<file path="src/rtl/uart_pkg.sv">
// Shared constants, state encodings and frame-length helper for the parametrised UART.
package uart_pkg;

    localparam int PARITY_NONE = 0;
    localparam int PARITY_EVEN = 1;
    localparam int PARITY_ODD  = 2;

    typedef enum logic [2:0] {
        TX_IDLE,
        TX_START,
        TX_DATA,
        TX_PARITY,
        TX_STOP
    } tx_state_t;

    typedef enum logic [2:0] {
        RX_IDLE,
        RX_START,
        RX_DATA,
        RX_PARITY,
        RX_STOP,
        RX_WAIT_HIGH
    } rx_state_t;

    // Total bits on the wire for one transmitted frame, start bit included.
    function automatic int frame_bits(input int data_width, input int parity_mode,
                                      input int stop_bits);
        return 1 + data_width + ((parity_mode != PARITY_NONE) ? 1 : 0) + stop_bits;
    endfunction

endpackage

</file>
<file path="src/rtl/uart_bit_timer.sv">
// Loadable down-counter that pulses tick for one cycle at zero and then
// reloads itself to a full bit period.
module uart_bit_timer #(
    parameter int CLKS_PER_BIT = 8,
    localparam int W = $clog2(CLKS_PER_BIT)
) (
    input  logic         clk,
    input  logic         reset,
    input  logic         load,
    input  logic [W-1:0] load_val,
    output logic         tick
);

    localparam logic [W-1:0] FULL = W'(CLKS_PER_BIT - 1);

    logic [W-1:0] count;

    always_ff @(posedge clk) begin
        if (reset) begin
            count <= FULL;
        end else if (load) begin
            count <= load_val;
        end else if (count == '0) begin
            count <= FULL;
        end else begin
            count <= count - 1'b1;
        end
    end

    assign tick = (count == '0);

endmodule

</file>
<file path="src/rtl/uart_param.sv">
// Parametrised full-duplex UART: TX and RX state machines, input synchroniser
// and parity logic, with one bit timer per direction.
module uart_param
    import uart_pkg::*;
#(
    parameter int DATA_WIDTH   = 8,
    parameter int PARITY_MODE  = 1,
    parameter int STOP_BITS    = 1,
    parameter int CLKS_PER_BIT = 8,
    parameter int NUM_RX_SYNC  = 3
) (
    input  logic                  clk,
    input  logic                  reset,
    input  logic                  enable,
    input  logic [DATA_WIDTH-1:0] i_data,
    output logic                  o_busy,
    output logic                  serial_out,
    input  logic                  serial_in,
    output logic [DATA_WIDTH-1:0] received_data,
    output logic                  data_is_valid,
    output logic                  parity_error,
    output logic                  framing_error,
    output tx_state_t             tx_state,
    output rx_state_t             rx_state
);

    localparam int           TW       = $clog2(CLKS_PER_BIT);
    localparam logic [TW-1:0] FULL_BIT = TW'(CLKS_PER_BIT - 1);
    localparam logic [TW-1:0] HALF_BIT = TW'(CLKS_PER_BIT / 2 - 1);
    localparam bit           HAS_PAR  = (PARITY_MODE != PARITY_NONE);
    localparam logic [3:0]   LAST_BIT = 4'(DATA_WIDTH - 1);
    localparam logic [3:0]   LAST_STP = 4'(STOP_BITS - 1);

    // Handshake: enable acts as valid and ~o_busy as ready; a payload is taken
    // only on a cycle where both are high, otherwise enable is simply dropped.

    logic                  tx_load, tx_tick, tx_par;
    logic [DATA_WIDTH-1:0] tx_shift;
    logic [3:0]            tx_cnt;
    logic                  tx_par_calc;

    assign tx_load     = (tx_state == TX_IDLE) && enable;
    assign tx_par_calc = (PARITY_MODE == PARITY_ODD) ? ~^i_data : ^i_data;

    uart_bit_timer #(.CLKS_PER_BIT(CLKS_PER_BIT)) u_tx_timer (
        .clk      (clk),
        .reset    (reset),
        .load     (tx_load),
        .load_val (FULL_BIT),
        .tick     (tx_tick)
    );

    always_ff @(posedge clk) begin
        if (reset) begin
            tx_state   <= TX_IDLE;
            serial_out <= 1'b1;
            o_busy     <= 1'b0;
            tx_shift   <= '0;
            tx_par     <= 1'b0;
            tx_cnt     <= '0;
        end else begin
            case (tx_state)
                TX_IDLE: if (enable) begin
                    tx_shift   <= i_data;
                    tx_par     <= tx_par_calc;
                    serial_out <= 1'b0;
                    o_busy     <= 1'b1;
                    tx_state   <= TX_START;
                end
                TX_START: if (tx_tick) begin
                    serial_out <= tx_shift[0];
                    tx_shift   <= tx_shift >> 1;
                    tx_cnt     <= '0;
                    tx_state   <= TX_DATA;
                end
                TX_DATA: if (tx_tick) begin
                    if (tx_cnt == LAST_BIT) begin
                        tx_cnt <= '0;
                        if (HAS_PAR) begin
                            serial_out <= tx_par;
                            tx_state   <= TX_PARITY;
                        end else begin
                            serial_out <= 1'b1;
                            tx_state   <= TX_STOP;
                        end
                    end else begin
                        serial_out <= tx_shift[0];
                        tx_shift   <= tx_shift >> 1;
                        tx_cnt     <= tx_cnt + 1'b1;
                    end
                end
                TX_PARITY: if (tx_tick) begin
                    serial_out <= 1'b1;
                    tx_state   <= TX_STOP;
                end
                TX_STOP: if (tx_tick) begin
                    if (tx_cnt == LAST_STP) begin
                        o_busy   <= 1'b0;
                        tx_state <= TX_IDLE;
                    end else begin
                        tx_cnt <= tx_cnt + 1'b1;
                    end
                end
                default: tx_state <= TX_IDLE;
            endcase
        end
    end

    // Synchroniser resets to the idle line level so reset never looks like a start edge.
    logic [NUM_RX_SYNC-1:0] sync;
    logic                   s;

    always_ff @(posedge clk) begin
        if (reset) sync <= '1;
        else       sync <= {sync[NUM_RX_SYNC-2:0], serial_in};
    end

    assign s = sync[NUM_RX_SYNC-1];

    logic                  rx_load, rx_tick, rx_par_err, rx_par_exp;
    logic [DATA_WIDTH-1:0] rx_shift;
    logic [3:0]            rx_cnt;

    assign rx_load    = (rx_state == RX_IDLE) && !s;
    assign rx_par_exp = (PARITY_MODE == PARITY_ODD) ? ~^rx_shift : ^rx_shift;

    uart_bit_timer #(.CLKS_PER_BIT(CLKS_PER_BIT)) u_rx_timer (
        .clk      (clk),
        .reset    (reset),
        .load     (rx_load),
        .load_val (HALF_BIT),
        .tick     (rx_tick)
    );

    always_ff @(posedge clk) begin
        if (reset) begin
            rx_state      <= RX_IDLE;
            rx_shift      <= '0;
            rx_cnt        <= '0;
            rx_par_err    <= 1'b0;
            received_data <= '0;
            data_is_valid <= 1'b0;
            parity_error  <= 1'b0;
            framing_error <= 1'b0;
        end else begin
            data_is_valid <= 1'b0;
            case (rx_state)
                RX_IDLE: if (!s) rx_state <= RX_START;
                RX_START: if (rx_tick) begin
                    rx_cnt     <= '0;
                    rx_par_err <= 1'b0;
                    rx_state   <= s ? RX_IDLE : RX_DATA;
                end
                RX_DATA: if (rx_tick) begin
                    rx_shift <= {s, rx_shift[DATA_WIDTH-1:1]};
                    if (rx_cnt == LAST_BIT) rx_state <= HAS_PAR ? RX_PARITY : RX_STOP;
                    else                    rx_cnt   <= rx_cnt + 1'b1;
                end
                RX_PARITY: if (rx_tick) begin
                    rx_par_err <= (s != rx_par_exp);
                    rx_state   <= RX_STOP;
                end
                // Only the first stop bit is sampled so back-to-back frames are accepted.
                RX_STOP: if (rx_tick) begin
                    received_data <= rx_shift;
                    parity_error  <= rx_par_err;
                    framing_error <= !s;
                    data_is_valid <= 1'b1;
                    rx_state      <= s ? RX_IDLE : RX_WAIT_HIGH;
                end
                RX_WAIT_HIGH: if (s) rx_state <= RX_IDLE;
                default: rx_state <= RX_IDLE;
            endcase
        end
    end

endmodule

</file>
<file path="config.mk">
export PLATFORM = ihp-sg13g2
export DESIGN_NAME = uart_param
export DESIGN_NICKNAME = d
export VERILOG_FILES = /design/src/rtl/uart_pkg.sv /design/src/rtl/uart_bit_timer.sv /design/src/rtl/uart_param.sv
export SDC_FILE = /design/constraint.sdc
export NUM_CORES = 1
export LEC_CHECK = 0
export ABC_AREA = 1
export BUFFER_PORTS_ARGS = -buffer_cell sg13g2_buf_2
export CELL_PAD_IN_SITES_DETAIL_PLACEMENT = 0
export CELL_PAD_IN_SITES_GLOBAL_PLACEMENT = 1
export CORE_MARGIN = 20
export CORE_UTILIZATION = 45
export DETAILED_ROUTE_END_ITERATION = 12
export MAX_ROUTING_LAYER = Metal4
export PLACE_DENSITY = 0.91
export RECOVER_POWER = 50
export SLEW_MARGIN = 10
export SYNTH_ARGS = -nofsm -noshare
export SYNTH_HDL_FRONTEND = slang
export SYNTH_HIERARCHICAL = 1
export SYNTH_SLANG_ARGS = --single-unit
</file>
<file path="constraint.sdc">
create_clock -name clk -period 1.5 [get_ports clk]
set_input_delay 0.3 -clock clk [delete_from_list [all_inputs] [get_ports clk]]
set_output_delay 0.3 -clock clk [all_outputs]
set_load 0.02 [all_outputs]
</file>
======== Word level (Yosys, flattened, before mapping) ========
Cells that the tools add are included.
operators by class
  multiplexer cells ....................... 49
  bitwise logic cells ..................... 1
  equal/unequal tests ..................... 29
  shift operators ......................... 0
  reductions and logical operators ........ 30
  $mul .................................... 0
  div/mod/pow operators ................... 0
  order comparisons ....................... 0
  add/subtract/negate cells ............... 4
operators by type and width
  operator             number
  $mux 3               17
  $ne 2x2->1 const B   17
  $mux 4               8
  $mux 8               4
  $pmux 8 s3           1
  $pmux 3 s6           1
  $reduce_xor 8->1     2
  $pmux 3 s5           1
  $reduce_and 5->1     3
  $reduce_and 7->1     2
  $eq 3x2->1 const B   4
  $logic_not 3->1      4
  $pmux 4 s3           1
  $mux 1               11
  $eq 3x3->1 const B   3
  $add 4x1->4 const B  2
  $eq 4x3->1 const B   2
  $pmux 4 s2           1
  $reduce_and 4->1     2
  $eq 3x1->1 const B   2
  $reduce_and 2->1     3
  $reduce_bool 2->1    3
  $reduce_bool 3->1    2
  $reduce_or 3->1      2
  12 further kinds     15
word-level totals
  latch bits .............................. 0
  memory bits (read-only) ................. 0
  memory bits (writable) .................. 0
  input port bits ......................... 12
  word-level logic and storage cells ...... 131
  bits in registers ....................... 54
  memories kept ........................... 0

======== Longest topological paths before layout ========
  word-level depth ........................ 4
  mapped depth ............................ 10

======== Cells and area by module ========
The synthesis kept the hierarchy.
by module, submodules not included
  module          instances  cells an instance  area an instance (um^2)
  uart_param      1          297                4530.5
  uart_bit_timer  2          19                 279.4

======== Least setup slack after synthesis ========
OpenSTA, ideal clock, no wires.
  path kind ............................... reg-to-reg
  from .................................... register tx_state[0]
  to ...................................... register tx_shift[0]
  slack ................................... 0.375 ns
  clock period less this slack ............ 1.125 ns
  cell stages (with the launch flop) ...... 11
  arrival time ............................ 1.004 ns
  path through ............................ dfrbpq_1 -> nor2_2 -> nand2_2 -> nor2b_2 -> inv_2 -> nand2_2 -> nand3_1 -> inv_4 -> buf_8 -> o21ai_1 -> a21oi_2
between the ends
  cells in the longest elaborated chain, start to end .. 3
  elaborated cells between the ends (all ways) .. 10
RTL lines
  item                                                                     line              RTL
  start: declaration                                                       uart_param.sv:23  output tx_state_t tx_state,
  start signal: assignment                                                 uart_param.sv:55  tx_state <= TX_IDLE;
  start signal: assignment                                                 uart_param.sv:68  tx_state <= TX_START;
  start signal: assignment                                                 uart_param.sv:74  tx_state <= TX_DATA;
  $eq 3x2->1 (tied with other cells)                                       uart_param.sv:62  case (tx_state)
  $ne 2x2->1 (no source line) / $reduce_bool 3->1 (equally long branches)  -
  $reduce_and 5->1 (no source line)                                        -
  end signal: assignment                                                   uart_param.sv:64  tx_shift <= i_data;
  end signal: assignment                                                   uart_param.sv:72  tx_shift <= tx_shift >> 1;
  end signal: assignment                                                   uart_param.sv:88  tx_shift <= tx_shift >> 1;
  end: declaration                                                         uart_param.sv:38  logic [DATA_WIDTH-1:0] tx_shift;
Parallel ways exist; a longest one is shown, timed or not.
A chain may end at the register's enable or synchronous reset.

======== Worst setup path in the final report ========
  from .................................... register rx_state[1]
  to ...................................... register received_data[3]
between the ends
  cells in the longest elaborated chain, start to end .. 2
RTL lines
  item                               line               RTL
  start: declaration                 uart_param.sv:24   output rx_state_t rx_state
  start signal: assignment           uart_param.sv:152  rx_state <= s ? RX_IDLE : RX_DATA;
  start signal: assignment           uart_param.sv:156  if (rx_cnt == LAST_BIT) rx_state <= HAS_PAR ? RX_PARITY : RX_STOP;
  start signal: assignment           uart_param.sv:169  rx_state <= s ? RX_IDLE : RX_WAIT_HIGH;
  $eq 3x3->1                         uart_param.sv:147  case (rx_state)
  $reduce_and 2->1 (no source line)  -
  end signal: assignment             uart_param.sv:165  received_data <= rx_shift;
  end: declaration                   uart_param.sv:19   output logic [DATA_WIDTH-1:0] received_data,
Every way passes these cells.

==> reports/qor.yml <==
sta:
  finalHoldViolations: 0
  timing.final.crit_share_pct: 88.0
  drv_fanout: 0
  holdWs_ns: 0.227
  drv_slew: 0
  fmax_mhz: 758
  period_minus_slack_ns: 1.32
  rsz0062_at_grt: "false"
  tightest_slew_ns: 0.471
  finClkSkew_ns: 0.00562
  maxSlewHeadroom_pct: 81.2
  setup_viol: 0
  finalSetupTns_ns: 0
floorplanning:
  die_h_um: 146
  tap_cells: 0
  die_area_mm2: 0.0214
  die_x_um: 146
  start_util_pct: 47.0
  ioPinCount: 31
  core_mm2: 0.0108
  row_count: 27
clocking:
  cts_made_buffers: 9
  clock_latency_ns: 0.23
  cts_root_buf: "buf_4"
  hold_buffers: 0
  clk_pin_slew_ns: 0.05
  clock_path_buffers: 2
  cts_tree: "done"
  post_cts_resized: 0
  post-cts-setup-buffer-count: 0
  htreeDepth: 3
  cts_sinks: 54
setup_path:
  critPathKind: "register to register"
  required_ns: 1.61
  reg2reg_from: "rx_state[1]"
  slowest_delay_ns: 0.31
  crit_buf_inv: 3
  endpoint_kind: "register"
  cp_max_fo: 8
  start_kind: "register"
  crit_path_top_delay_cell: "nor2_1"
  cp_common_cell: "buf_1"
  crit_chain: "inv_1 > nand3_1 > nor2_1 > buf_1 > buf_1 > a21oi_1"
  critical_path_arrival_ns: 1.43
  startpoint: "rx_state[1]"
  critPathTopFamily: "buffers and inverters"
route:
  antenna_left: 0
  drc: 0
  firstDrtPassIters: 4
  drt_iter0_markers: 95
  wl_metal3_mm: 3.43
  vias: 2301
  highest_layer: "Metal4"
  wl_per_cell_um: 18.4
  wl_metal2_mm: 4.61
  wl_mm: 8.09
  dr_wl_metal4_um: 55
  via_per_inst: 5.24
global_routing:
  overflow: 0
  grt_pass1_wl_mm: 13.1
  antenna_found_initial: 0
  first_global_vias: 2279
  grt_max_degree: 9
  grt_usage_pct: 7.39
layout:
  n_antenna_cell: 0
  nets: 451
  area_growth_pct: 15.5
  stdcell_area_mm2: 0.00588
  final_cells: 439
  drive_gt1_share_pct: 8.20
place:
  gp_congestion: 0.588
  dpl.hpwl_mm: 6.47
  io_buffers: 30
  placed_area_mm2: 0.00579
  place_inst: 428
yosys:
  synth_area_mm2: 0.00509
  seq_area_frac_synth_pct: 52.0
  yosysWarningCount: 5
  ys_types: 28
  synth_comb_area_leader: "simple AND/OR/NAND/NOR gates"
  synth_xor_area_share_pct: 4.28
  synth-seq-cells: 54
  synth_simple_gate_area_share_pct: 19.4
  avgSynthCellArea_um2: 15.2
  synth_compound_area_share_pct: 17.3
  synth_cells: 335
  muxShareOfSynthArea_pct: 0
hold_path:
  min_path_type: "input pin to register"
  worstHoldStart: "serial_in"
run:
  drv_cap: 0
power_and_ir_drop:
  peakVddDrop_mv: 4.63
  powerDensity_mw_per_mm2: 663
  leakagePower_nw: 322
run_status:
  outcome: "finished, final reports clean"
-- cell families after synthesis --
logic type | Yosys count
other cells | 4
flops | 54
xor+xnor | 15
buf+inv | 51
simple gates | 116
compound gates | 95
-- flip-flops by register name (all words and copies together), names as in the netlist, 3 cells and up --
signal and flops:
rx_cnt 4, rx_shift 8, rx_state 3, tx_shift 8, u_rx_timer/count 3, u_tx_timer/count 3
tx_cnt 4, received_data 8, tx_state 3, sync 3
-- power by group --
part | total [W] | internal, W | switching [W]
Combinational | 0.00103 | 0.000349 | 0.000685
Sequential | 0.00234 | 0.00222 | 0.000119
Clock | 0.000526 | 0.000225 | 0.000300
Total | 0.00390 | 0.00280 | 0.00110
-- cell usage after synthesis (all sizes together) --
master | count | area (um2)
nor3 | 10 | 105
xnor2 | 13 | 189
tielo | 1 | 7.26
buf | 9 | 92.5
a21oi | 57 | 533
nand2 | 45 | 345
nor2 | 27 | 221
nor4 | 1 | 10.9
a22oi | 1 | 10.8
nor2b | 11 | 103
nand3 | 14 | 127
o21ai | 37 | 336
dfrbpq | 54 | 2650
inv | 42 | 238
tiehi | 3 | 21.8
nand4 | 1 | 10.9
nand2b | 7 | 63.5
xor2 | 2 | 29.0
-- placed cells by master, fill, tap and decap left out, drive strengths merged --
cell and count:
buf 55, xnor2 13, nor4 1, nand2 45
nand4 1, a21oi 57, a22oi 1, nor2 27
tiehi 59, nor3 10, nand2b 7, nand3 14
nor2b 11, inv 44, xor2 2, dfrbpq 54
o21ai 37, tielo 1
-- per-layer routing --
| metal | track usage, % | vias to the layer above |
|---|---|---|
| Metal1 | - | 1289 |
| Metal3 | 8.29 | 16 |
| Metal2 | 13.6 | 996 |
| Metal5 | - | - |
| Metal4 | 0 | 0 |
-- metrics by stage --
step	utilization (%)	total power, W	worst slack, ns
after global routing	54.3	0.00413	0.0516
after floorplan	-	0.00317	0.375
after CTS	54.8	0.00396	0.191
after detailed placement	53.5	0.00343	0.203
final	54.3	0.00390	0.180
after global placement	53.5	0.00341	0.238
-- final timing paths --
path                            cells past startpoint                to  slack [ns]
worst min register to register                      1           sync[2]        0.29
worst max register to register                      6  received_data[3]        0.18
worst min-delay path                                2           sync[0]        0.23
worst max-delay path                                6  received_data[3]        0.18
-- worst register-to-register path, stage delays in order (launching register included) --
cell and delay [ns]:
dfrbpq_1 0.22, inv_1 0.09, nand3_1 0.14, nor2_1 0.31
buf_1 0.23, buf_1 0.13, a21oi_1 0.07
-- cell type report --
| type | instances | area (um2) |
|---|---|---|
| flip-flops and latches | 54 | 2650 |
| multi-input cells | 226 | 2070 |
| repair buffers | 46 | 354 |
| clock buffers | 9 | 131 |
| tie cells | 60 | 435 |
| fillers | 649 | 4950 |
| clock inverters | 2 | 10.9 |
| inverters | 42 | 238 |
No activity file was read; power rests on OpenSTA's default activity.
